--- src/rtl/cpu_types_pkg.sv ---
// Shared CPU types: request-unit state encoding and stall-counter width.
package cpu_types_pkg;

    // Width of the memory stall performance counters
    localparam int STALL_CNT_W = 16;

    // Memory request arbitration states
    typedef enum logic [1:0] {
        FETCH  = 2'b00,
        DATA   = 2'b01,
        HALTED = 2'b10
    } reqstate_t;

endpackage

--- src/rtl/sat_counter.sv ---
// Saturating up-counter: counts cycles with inc high, sticks at all-ones.
module sat_counter #(
    parameter int width = 16
) (
    input  logic             CLK,
    input  logic             RST,
    input  logic             inc,
    output logic [width-1:0] count
);

    localparam logic [width-1:0] CNT_MAX = {width{1'b1}};
    localparam logic [width-1:0] CNT_ONE = {{(width-1){1'b0}}, 1'b1};

    logic [width-1:0] count_r;

    // Count register: increments on inc, never wraps past all-ones
    always_ff @(posedge CLK or posedge RST) begin
        if (RST) begin
            count_r <= {width{1'b0}};
        end else if (inc && (count_r != CNT_MAX)) begin
            count_r <= count_r + CNT_ONE;
        end else begin
            count_r <= count_r;
        end
    end

    assign count = count_r;

endmodule

--- src/rtl/request_unit.sv ---
// Memory request arbiter: instruction fetch vs. data access, with halt
// handling, single-issue protection for data ops and stall counters.
module request_unit
    import cpu_types_pkg::*;
(
    input  logic                   CLK,
    input  logic                   RST,
    input  logic                   ihit,
    input  logic                   dhit,
    input  logic                   mem_dREN,
    input  logic                   mem_dWEN,
    input  logic                   mem_halt,
    input  logic                   mem_advance,
    output logic                   imemREN,
    output logic                   dmemREN,
    output logic                   dmemWEN,
    output logic                   halt,
    output logic [STALL_CNT_W-1:0] dstall_cnt,
    output logic [STALL_CNT_W-1:0] istall_cnt
);

    reqstate_t state_r;
    reqstate_t next_state_s;
    logic      served_r;
    logic      halt_r;
    logic      imem_ren_s;
    logic      dmem_ren_s;
    logic      dmem_wen_s;
    logic      dstall_inc_s;
    logic      istall_inc_s;

    // State register; reset returns to FETCH immediately, dropping any data request
    always_ff @(posedge CLK or posedge RST) begin
        if (RST) begin
            state_r <= FETCH;
        end else begin
            state_r <= next_state_s;
        end
    end

    // Next-state and request outputs; a pending data op outranks fetch and halt
    always_comb begin
        next_state_s = state_r;
        imem_ren_s   = 1'b0;
        dmem_ren_s   = 1'b0;
        dmem_wen_s   = 1'b0;
        case (state_r)
            FETCH: begin
                imem_ren_s = 1'b1;
                if ((mem_dREN || mem_dWEN) && !served_r) begin
                    next_state_s = DATA;
                end else if (mem_halt) begin
                    next_state_s = HALTED;
                end else begin
                    next_state_s = FETCH;
                end
            end
            DATA: begin
                // A load+store combination is issued as a store only
                dmem_wen_s = mem_dWEN;
                dmem_ren_s = mem_dREN & ~mem_dWEN;
                if (dhit) begin
                    next_state_s = FETCH;
                end else begin
                    next_state_s = DATA;
                end
            end
            HALTED: begin
                next_state_s = HALTED;
            end
            default: begin
                next_state_s = FETCH;
            end
        endcase
    end

    // Served flag: blocks re-issue of a completed op until the EX/MEM latch moves on
    always_ff @(posedge CLK or posedge RST) begin
        if (RST) begin
            served_r <= 1'b0;
        end else if (mem_advance) begin
            served_r <= 1'b0;
        end else if ((state_r == DATA) && dhit) begin
            served_r <= 1'b1;
        end else begin
            served_r <= served_r;
        end
    end

    // Sticky halt flag, set on the edge that enters HALTED
    always_ff @(posedge CLK or posedge RST) begin
        if (RST) begin
            halt_r <= 1'b0;
        end else if (next_state_s == HALTED) begin
            halt_r <= 1'b1;
        end else begin
            halt_r <= halt_r;
        end
    end

    assign dstall_inc_s = (state_r == DATA) && !dhit;
    assign istall_inc_s = imem_ren_s && !ihit;

    sat_counter #(.width(STALL_CNT_W)) u_dstall (
        .CLK   (CLK),
        .RST   (RST),
        .inc   (dstall_inc_s),
        .count (dstall_cnt)
    );

    sat_counter #(.width(STALL_CNT_W)) u_istall (
        .CLK   (CLK),
        .RST   (RST),
        .inc   (istall_inc_s),
        .count (istall_cnt)
    );

    assign imemREN = imem_ren_s;
    assign dmemREN = dmem_ren_s;
    assign dmemWEN = dmem_wen_s;
    assign halt    = halt_r;

endmodule

--- config.mk ---
export PLATFORM = asap7
export DESIGN_NAME = request_unit
export DESIGN_NICKNAME = d
export VERILOG_FILES = /design/src/rtl/cpu_types_pkg.sv /design/src/rtl/sat_counter.sv /design/src/rtl/request_unit.sv
export SDC_FILE = /design/constraint.sdc
export NUM_CORES = 1
export LEC_CHECK = 0
export ABC_AREA = 1
export BUFFER_PORTS_ARGS = -buffer_cell BUFx3_ASAP7_75t_R
export CORE_ASPECT_RATIO = 1.1
export CORE_MARGIN = 2.5
export CORE_UTILIZATION = 41
export CORNER = BC
export CTS_CLUSTER_DIAMETER = 50
export DETAILED_ROUTE_END_ITERATION = 10
export PLACE_DENSITY = 0.58
export SETUP_SLACK_MARGIN = 2.0
export SYNTH_ARGS = -nofsm -noshare
export SYNTH_HDL_FRONTEND = slang
export SYNTH_SLANG_ARGS = --single-unit
--- constraint.sdc ---
# times in ps, capacitances in fF
create_clock -name CLK -period 630 [get_ports CLK]
set_clock_uncertainty 20 [all_clocks]
set_input_delay 94.5 -clock CLK [delete_from_list [all_inputs] [get_ports CLK]]
set_output_delay 94.5 -clock CLK [all_outputs]
set_load 2 [all_outputs]
==> impl_metrics.py, run 1 <==
metrics = {
    "outcome": {
        "status": "finished, final reports clean",
    },
    "detailed_routing": {
        "vias": 2330,
        "routed_via_density": 5.33,
        "drc": 0,
        "wire_per_inst_um": 1.61,
        "first_pass_iters": 2,
        "ant_nets": 0,
        "drt_iter0_drc": 32,
        "routed_wl_um": 705,
    },
    "critical_path": {
        "cp_data_arrival_time_ps": 152,
        "rr_endpoint": "u_dstall.count[12]",
        "r2r_slack_ps": 397,
        "reg2regPathDepth": 7,
        "worstPathRequired_ps": 516,
        "critPathCaptureType": "primary output",
        "path_class": "reg -> out",
        "path_max_fanout": 4,
        "crit_path_start_kind": "flip-flop",
        "reg2reg_from": "u_dstall.count[1]",
    },
    "placement": {
        "io_buffers": 43,
        "gp_congestion": 0.537,
        "hpwl_um": 586,
        "place_area_um2": 43.4,
        "pre_cts_ws_ps": 354,
    },
    "hold_path": {
        "min_path_cells": 1,
        "hold_class": "reg -> reg",
        "hold_start": "halt",
        "min_to": "halt",
    },
    "cts": {
        "cts.sinks": 36,
        "clk_pin_slew_worst_paths_ps": 26,
        "post_cts_resize_count": 0,
        "clock_latency_ps": 39,
        "h-tree-depth": 2,
        "hold_buffers": 0,
        "cts-root-buf": "BUFx2",
        "postCtsSetupBuffers": 0,
        "cts_buffers": 5,
        "clock_path_buffers": 2,
        "cts_tree": "done",
    },
    "timing": {
        "worstMarginPinSlew_ps": 222,
        "drv_slew": 0,
        "max_freq_mhz": 3760,
        "hold_violations": 0,
        "setup_ws_ps": 364,
        "setup_viol": 0,
        "whs_ps": 18.1,
        "tns_ps": 0,
        "min_period_ps": 266,
        "rsz0062_at_grt": "no",
        "fin_crit_sh": 0.422,
        "slew_headroom": 0.305,
    },
    "floorplan": {
        "start_util": 0.430,
        "num_rows": 35,
        "core_um2": 84.2,
        "pin_count": 44,
        "fp.dieW_um": 14.0,
        "dieArea_um2": 207,
        "die_y_um": 14.9,
    },
    "global_route": {
        "grt_overflow": 0,
        "grt_pass1_vias": 2469,
        "grt_max_degree": 37,
        "grt_pass1_wl_mm": 1.17,
        "track_usage": 0.0433,
    },
    "logic_synthesis": {
        "synth_top_area_share": 0.377,
        "yosysSeqAreaShare": 0.377,
        "synth_seq_cells": 36,
        "yosysTopAreaCell": "DFFASRHQNx1",
        "synth_area_per_cell_um2": 0.128,
        "synth-main-ff-cell": "DFFASRHQNx1",
        "synthTopCellsByArea": "DFFASRHQNx1 (38%), NAND2x1 (15%), NOR2x1 (12%), XOR2x2 (9.3%), OAI21x1 (6.1%)",
        "syn_inst": 282,
        "async_flop_share": 1.00,
        "yosysUniqueCellTypes": 20,
        "ys_warn_count": 1,
        "synth_area_um2": 36.2,
    },
    "power_and_ir_drop": {
        "internal_power_mw": 0.0829,
        "pwr-share-comb": 0.048,
        "clockPowerShare": 0.465,
        "irDropWorstVdd_v": 0.00162,
        "switchingPower_mw": 0.0349,
        "p_seq_frac": 0.486,
        "power_density_mw_per_mm2": 2670,
        "sw_frac_of_total": 0.296,
        "cellLeakagePower_nw": 26.1,
    },
    "run": {
        "maxCapViolCount": 0,
    },
    "final_layout": {
        "fin_util": 0.525,
        "seq_area_um2": 13.6,
        "num-fill-cells": 501,
        "drive_gt1_frac": 0.253,
        "finalNetCount": 374,
        "multi_input_area_um2": 20.0,
        "areaGrowthSynthToFinish_pct": 22.0,
        "antenna_cells": 0,
        "fin_area_um2": 44.2,
    },
}
-- flip-flops by register name, summed over array words and instances, names as in the netlist --
signal	count
served_r	1
u_dstall.count	16
state_r	2
u_istall.count	16
halt	1
-- cell usage after synthesis (2+ instances only) --
master       number
NAND3x1           2
AOI21x1          12
INVx1            48
NAND2x2           4
OAI21x1          19
AND3x1            7
INVx2             2
XOR2x2           21
NAND2x1          61
NOR2x1           50
NOR2x2            5
DFFASRHQNx1      36
AND2x2            8
-- through the flow --
stage	power (mW)	cells
global route	0.122	437
global placement	0.0650	429
finish	0.118	437
CTS	0.119	437
floorplan	0.0630	317
detailed placement	0.0650	429
-- power groups by stage --
stage	registers [mW]	logic [mW]	clock network [mW]
floorplan	0.0592	0.00375	0
global placement	0.0593	0.00569	0
detailed placement	0.0593	0.00571	0
CTS	0.0573	0.00571	0.0559
global route	0.0574	0.00625	0.0582
finish	0.0573	0.00571	0.0548
-- how the worst max path moves through the flow --
stage	from	endpoint	slack, ps
2_1_floorplan	dhit	u_dstall.count[0]	380
3_3_place_gp	dhit	u_dstall.count[14]	356
3_5_place_dp	dhit	u_dstall.count[14]	354
4_1_cts	state_r[0]	dmemREN	362
5_1_grt	state_r[0]	dmemREN	356
6_report	state_r[0]	dmemREN	364
-- cells by family after synthesis --
group / share of synthesized area
flops: 0.377
compound gates: 0.102
xor+xnor: 0.0930
buf+inv: 0.0700
other cells: 0.00121
simple gates: 0.357
-- routing by layer --
layer  wire length (um)  vias to the layer above  track usage  part of all wire
M1                    -                      967            -                 -
M2                  242                     1269       0.0778              0.34
M3                  378                       63       0.0950              0.54
M4                   55                       31       0.0223             0.078
M5                   29                        0       0.0140             0.041
M6                    0                        0            0                 0
M7                    0                        -            0                 0
-- worst max-delay path, cell delays in order, from the launching register on --
cell and delay, ps:
DFFASRHQNx1 52, INVx2 12, AND2x2 17, AND3x1 18
BUFx3 14
-- layout make-up --
cell class,count,area share
inverter,52,0.0548
clock buffer,7,0.0152
tap,70,0.0462
multi-input combinational,192,0.452
clock inverter,1,0.00165
timing repair buffer,43,0.0851
tie,36,0.0356
sequential,36,0.309
-- placed cells by master, fill, tap and decap left out, types with 4 or more instances in the layout --
master,n
NAND2x1,61
NOR2x1,50
INVx1,48
BUFx3,43
DFFASRHQNx1,36
TIEHIx1,36
XOR2x2,21
OAI21x1,19
AOI21x1,12
AND2x2,8
AND3x1,7
BUFx2,6
NOR2x2,5
NAND2x2,4
(Power assumes the default switching activity.)
==> inputs of run 2 (changes only) <==
==> constraint.sdc (replaced) <==
# times in ps, capacitances in fF
create_clock -name CLK -period 250 [get_ports CLK]
set_clock_uncertainty 20 [all_clocks]
set_input_delay 37.5 -clock CLK [delete_from_list [all_inputs] [get_ports CLK]]
set_output_delay 37.5 -clock CLK [all_outputs]
set_load 2 [all_outputs]
==> run 2 against run 1 <==
Effect of this change: worst hold slack got worse by 17 ps; cell area increased by 1.5%; die area unchanged; sequential cell count unchanged; sequential power increased to 2.5 times the previous value; critical path depth increased by 3; setup slack got worse by 340 ps; non-clock buffer count increased by 9; combinational power increased to 2.9 times the previous value; utilization increased by 0.78 points; critical endpoint is now u_istall.count[14]; largest cell class unchanged.
==> impl_metrics.py, run 2 (synthesis gave the netlist of run 1 again) <==
metrics = {
    "outcome": {
        "status": "finished, final reports clean",
    },
    "hold_path": {
        "hold_class": "in -> async",
    },
    "detailed_routing": {
        "wire_per_inst_um": 1.52,
        "vias": 2312,
        "first_pass_iters": 3,
        "routed_via_density": 5.18,
        "routed_wl_um": 679,
        "ant_nets": 0,
        "drc": 0,
        "drt_iter0_drc": 44,
    },
    "floorplan": {
        "dieArea_um2": 207,
        "fp.dieW_um": 14.0,
        "num_rows": 35,
        "pin_count": 44,
        "start_util": 0.430,
        "die_y_um": 14.9,
        "core_um2": 84.2,
    },
    "cts": {
        "cts_tree": "done",
        "clock_path_buffers": 2,
        "cts.sinks": 36,
        "cts-root-buf": "BUFx2",
        "postCtsSetupBuffers": 0,
        "clk_pin_slew_worst_paths_ps": 27,
        "cts_buffers": 5,
        "clock_latency_ps": 39,
        "h-tree-depth": 2,
    },
    "final_layout": {
        "finalNonFillerCells": 446,
        "fin_util": 0.532,
        "final_cell_mix": "NAND2x1 (61), NOR2x1 (50), INVx1 (48), BUFx3 (46)",
        "fin_area_um2": 44.8,
        "areaGrowthSynthToFinish_pct": 23.8,
        "finalNetCount": 383,
        "drive_gt1_frac": 0.271,
        "final_common_cell": "NAND2x1",
        "antenna_cells": 0,
    },
    "placement": {
        "io_buffers": 43,
        "place_area_um2": 43.7,
        "pre_cts_ws_ps": 28.8,
        "gp_congestion": 0.535,
        "place_inst": 432,
        "hpwl_um": 577,
    },
    "critical_path": {
        "slowest_stage": "DFFASRHQNx1",
        "critPathCaptureType": "flip-flop",
        "crit_buf_inv": 1,
        "max_stage_delay_ps": 60,
        "path_class": "reg -> reg",
        "cp_top_family": "simple AND/OR/NAND/NOR gates",
        "cp_data_arrival_time_ps": 240,
        "crit_path_start_kind": "flip-flop",
        "cp_common_cell": "NOR2x2",
        "path_cells": "NOR2x2 -> NAND2x2 -> NOR2x2 -> AOI21x1 -> INVx4 -> NAND2x1 -> OAI21x1",
        "path_max_fanout": 10,
        "worstPathRequired_ps": 266,
    },
    "timing": {
        "drv_slew": 0,
        "slew_headroom": 0.738,
        "setup_viol": 0,
        "fin_crit_sh": 0.895,
        "setup_ws_ps": 26.3,
        "max_freq_mhz": 4470,
        "worstMarginPinSlew_ps": 83.8,
        "min_period_ps": 224,
        "hold_violations": 0,
        "rsz0062_at_grt": "no",
        "tns_ps": 0,
    },
    "global_route": {
        "grt_overflow": 0,
        "grt_max_degree": 37,
        "grt_pass1_vias": 2346,
        "track_usage": 0.0416,
        "grt_pass1_wl_mm": 1.13,
    },
    "run": {
        "maxCapViolCount": 0,
    },
    "power_and_ir_drop": {
        "power_density_mw_per_mm2": 6470,
        "cellLeakagePower_nw": 26.6,
        "irDropWorstVdd_v": 0.00189,
    },
}
run 2: final cells by class:
type                       instances  area [um^2]
timing repair buffer              52         4.46
sequential                        36         13.6
clock inverter                     1       0.0875
clock buffer                       7        0.612
tie                               36         1.57
inverter                          52         2.42
fill                             475         39.4
multi-input combinational        192         20.0
tap                               70         2.04
run 2: final timing paths:
| check | start | endpoint | slack, ps | cells after the start |
|---|---|---|---|---|
| min reg2reg | halt | halt | 18 | 1 |
| min in group CLK | dhit | served_r | 3 | 4 |
| max in group asynchronous | RST | u_dstall.count[12] | 187 | 3 |
| max reg2reg | u_istall.count[1] | u_istall.count[14] | 26 | 7 |
| min | RST | u_istall.count[14] | 0.7 | 3 |
| max | u_istall.count[1] | u_istall.count[14] | 26 | 7 |
run 2: routing by layer:
layer | global-route usage | vias up | part of all wire | wire [um]
M1 | - | 985 | - | -
M5 | 0.0142 | 0 | 0.040 | 27
M7 | 0 | - | 0 | 0
M2 | 0.0796 | 1224 | 0.36 | 245
M3 | 0.0870 | 73 | 0.52 | 352
M4 | 0.0211 | 30 | 0.078 | 53
M6 | 0 | 0 | 0 | 0
run 2: worst reg2reg max path, stage by stage, from the launching register on:
cell and delay, ps:
DFFASRHQNx1 60, NOR2x2 21, NAND2x2 20, NOR2x2 13, AOI21x1 37, INVx4 25
NAND2x1 17, OAI21x1 9
run 2: metrics by stage:
| stage | hold slack [ps] | power [mW] |
|---|---|---|
| 2_1_floorplan | 11.5 | 0.159 |
| 3_3_place_gp | 17.5 | 0.164 |
| 3_5_place_dp | 17.7 | 0.164 |
| 4_1_cts | 0.395 | 0.293 |
| 5_1_grt | 0.123 | 0.301 |
| 6_report | 0.723 | 0.290 |
run 2: repair_timing:
action                     CTS  global route
hold buffers                 5             1
gates resized for setup      0             0
setup endpoints to repair    0             0
hold endpoints to repair     2             1
run 2: where the power goes:
part	total, mW	internal (mW)	leakage [nW]	switching, mW
Sequential	0.144	0.144	4.04	0.0000000000000000144
Combinational	0.0165	0.00489	22.0	0.0116
Clock	0.129	0.0527	0.478	0.0768
Total	0.290	0.202	26.6	0.0884
==> inputs of run 3 (changes only) <==
--- a/config.mk
+++ b/config.mk
@@ -11,6 +11,7 @@
 export CORE_MARGIN = 2.5
 export CORE_UTILIZATION = 41
 export CORNER = BC
+export CTS_BUF_LIST = BUFx16f_ASAP7_75t_R
 export CTS_CLUSTER_DIAMETER = 50
 export DETAILED_ROUTE_END_ITERATION = 10
 export PLACE_DENSITY = 0.58
==> run 3 against run 2 <==
Effect of this change: final cell count shrank 0.67%; utilization up 1.0 points; total power up 54%; die area stayed put; first-iteration DRC count increased by 9.1%; via count fell by 0.35%; largest power group is now clock.
==> impl_metrics.py, run 3 (synthesis gave the netlist of run 1 again) <==
metrics = {
    "placement": {
        "pre_cts_ws_ps": 28.8,
        "hpwl_um": 577,
        "gp_congestion": 0.535,
        "io_buffers": 43,
    },
    "critical_path": {
        "reg2regPathDepth": 7,
        "worstPathRequired_ps": 256,
        "startpoint": "u_istall.count[1]",
        "cp_top_family": "simple AND/OR/NAND/NOR gates",
        "crit_buf_inv": 1,
        "reg2reg_from": "u_istall.count[1]",
        "path_cells": "NOR2x2 -> NAND2x2 -> NOR2x2 -> AOI21x1 -> INVx4 -> NAND2x1 -> OAI21x1",
        "crit_cells": 7,
        "max_stage_delay_ps": 56,
        "path_max_fanout": 10,
        "crit_path_start_kind": "flip-flop",
        "cp_common_cell": "NOR2x2",
        "cp_data_arrival_time_ps": 229,
        "path_class": "reg -> reg",
        "slowest_stage": "DFFASRHQNx1",
        "critPathCaptureType": "flip-flop",
    },
    "run": {
        "maxCapViolCount": 0,
    },
    "floorplan": {
        "die_y_um": 14.9,
        "core_um2": 84.2,
        "pin_count": 44,
        "dieArea_um2": 207,
        "start_util": 0.430,
        "num_rows": 35,
        "fp.dieW_um": 14.0,
    },
    "timing": {
        "min_period_ps": 224,
        "worstMarginPinSlew_ps": 82.9,
        "tns_ps": 0,
        "slew_headroom": 0.741,
        "setup_ws_ps": 26.5,
        "rsz0062_at_grt": "no",
        "hold_violations": 0,
        "max_freq_mhz": 4470,
        "drv_slew": 0,
        "setup_viol": 0,
        "fin_crit_sh": 0.894,
    },
    "global_route": {
        "m2_usage": 0.0798,
        "grt_pass1_wl_mm": 1.13,
        "grt_use_m3": 0.0868,
        "grt_max_degree": 37,
        "use_m4": 0.0211,
        "grt_pass1_vias": 2354,
        "grt_overflow": 0,
        "grt.busiest_layer": "M3",
        "track_usage": 0.0418,
    },
    "cts": {
        "clock_latency_ps": 32,
        "cts-root-buf": "BUFx16f",
        "post_cts_resize_count": 0,
        "cts_buffers": 5,
        "cts.sinks": 36,
        "clk_pin_slew_worst_paths_ps": 9,
        "clock_path_buffers": 2,
        "h-tree-depth": 2,
        "cts_tree": "done",
    },
    "power_and_ir_drop": {
        "cellLeakagePower_nw": 27.7,
        "power_density_mw_per_mm2": 9750,
        "irDropWorstVdd_v": 0.00420,
    },
    "hold_path": {
        "hold_start": "mem_dREN",
        "min_path_cells": 3,
        "hold_class": "in -> reg",
    },
    "detailed_routing": {
        "vias": 2304,
        "first_pass_iters": 3,
        "ant_nets": 0,
        "routed_wl_um": 681,
        "drt_iter0_drc": 48,
        "drc": 0,
        "routed_via_density": 5.20,
        "wire_per_inst_um": 1.54,
    },
    "outcome": {
        "status": "finished, final reports clean",
    },
    "final_layout": {
        "drive_gt1_frac": 0.263,
        "final_cell_mix": "NAND2x1 (61), NOR2x1 (50), INVx1 (49), BUFx3 (46)",
        "final_common_cell": "NAND2x1",
        "finalNetCount": 380,
        "areaGrowthSynthToFinish_pct": 26.2,
        "antenna_cells": 0,
    },
}
run 3: cell type report:
cell class / instances / area, um^2
Clock buffer: 5 / 1.60
Tap cell: 70 / 2.04
Sequential cell: 36 / 13.6
Clock inverter: 3 / 0.190
Multi-Input combinational cell: 192 / 20.0
Tie cell: 36 / 1.57
Inverter: 52 / 2.42
Timing Repair Buffer: 49 / 4.24
Fill cell: 468 / 38.5
run 3: layer usage:
layer / share of wire / wire [um] / vias up
M7: 0 / 0 / -
M6: 0 / 0 / 0
M5: 0.040 / 27 / 0
M4: 0.084 / 57 / 30
M3: 0.52 / 351 / 78
M2: 0.36 / 243 / 1217
M1: - / - / 979
run 3: worst paths after layout:
kind,endpoint,slack (ps)
max,u_istall.count[14],26
min,state_r[0],4
max reg2reg,u_istall.count[14],26
min reg2reg,halt,18
max in group asynchronous,u_dstall.count[12],179
min in group asynchronous,u_istall.count[12],12
run 3: through the flow:
stage	std cells	utilization	hold slack [ps]	power, mW	cell area (um^2)
finish	443	0.543	4.20	0.446	45.7
global route	443	0.543	3.53	0.457	45.7
CTS	441	0.541	0.463	0.449	45.6
detailed placement	432	0.519	17.7	0.164	43.7
global placement	432	0.519	17.5	0.164	43.7
floorplan	317	-	11.5	0.159	37.7
run 3: power by group:
part	switching [mW]	total, mW	internal, mW
logic	0.0113	0.0155	0.00412
clock network	0.0976	0.284	0.186
registers	0.0000000000000000145	0.146	0.146
total	0.109	0.446	0.337
run 3: worst reg2reg max path, stage delays in order (launching register included):
cell	delay (ps)
DFFASRHQNx1	56
NOR2x2	21
NAND2x2	20
NOR2x2	13
AOI21x1	37
INVx4	25
NAND2x1	17
OAI21x1	9
run 3: timing repair:
| item | CTS | global route |
|---|---|---|
| setup buffers | 0 | 0 |
| hold endpoints to repair | 1 | 1 |
| hold buffers | 1 | 2 |
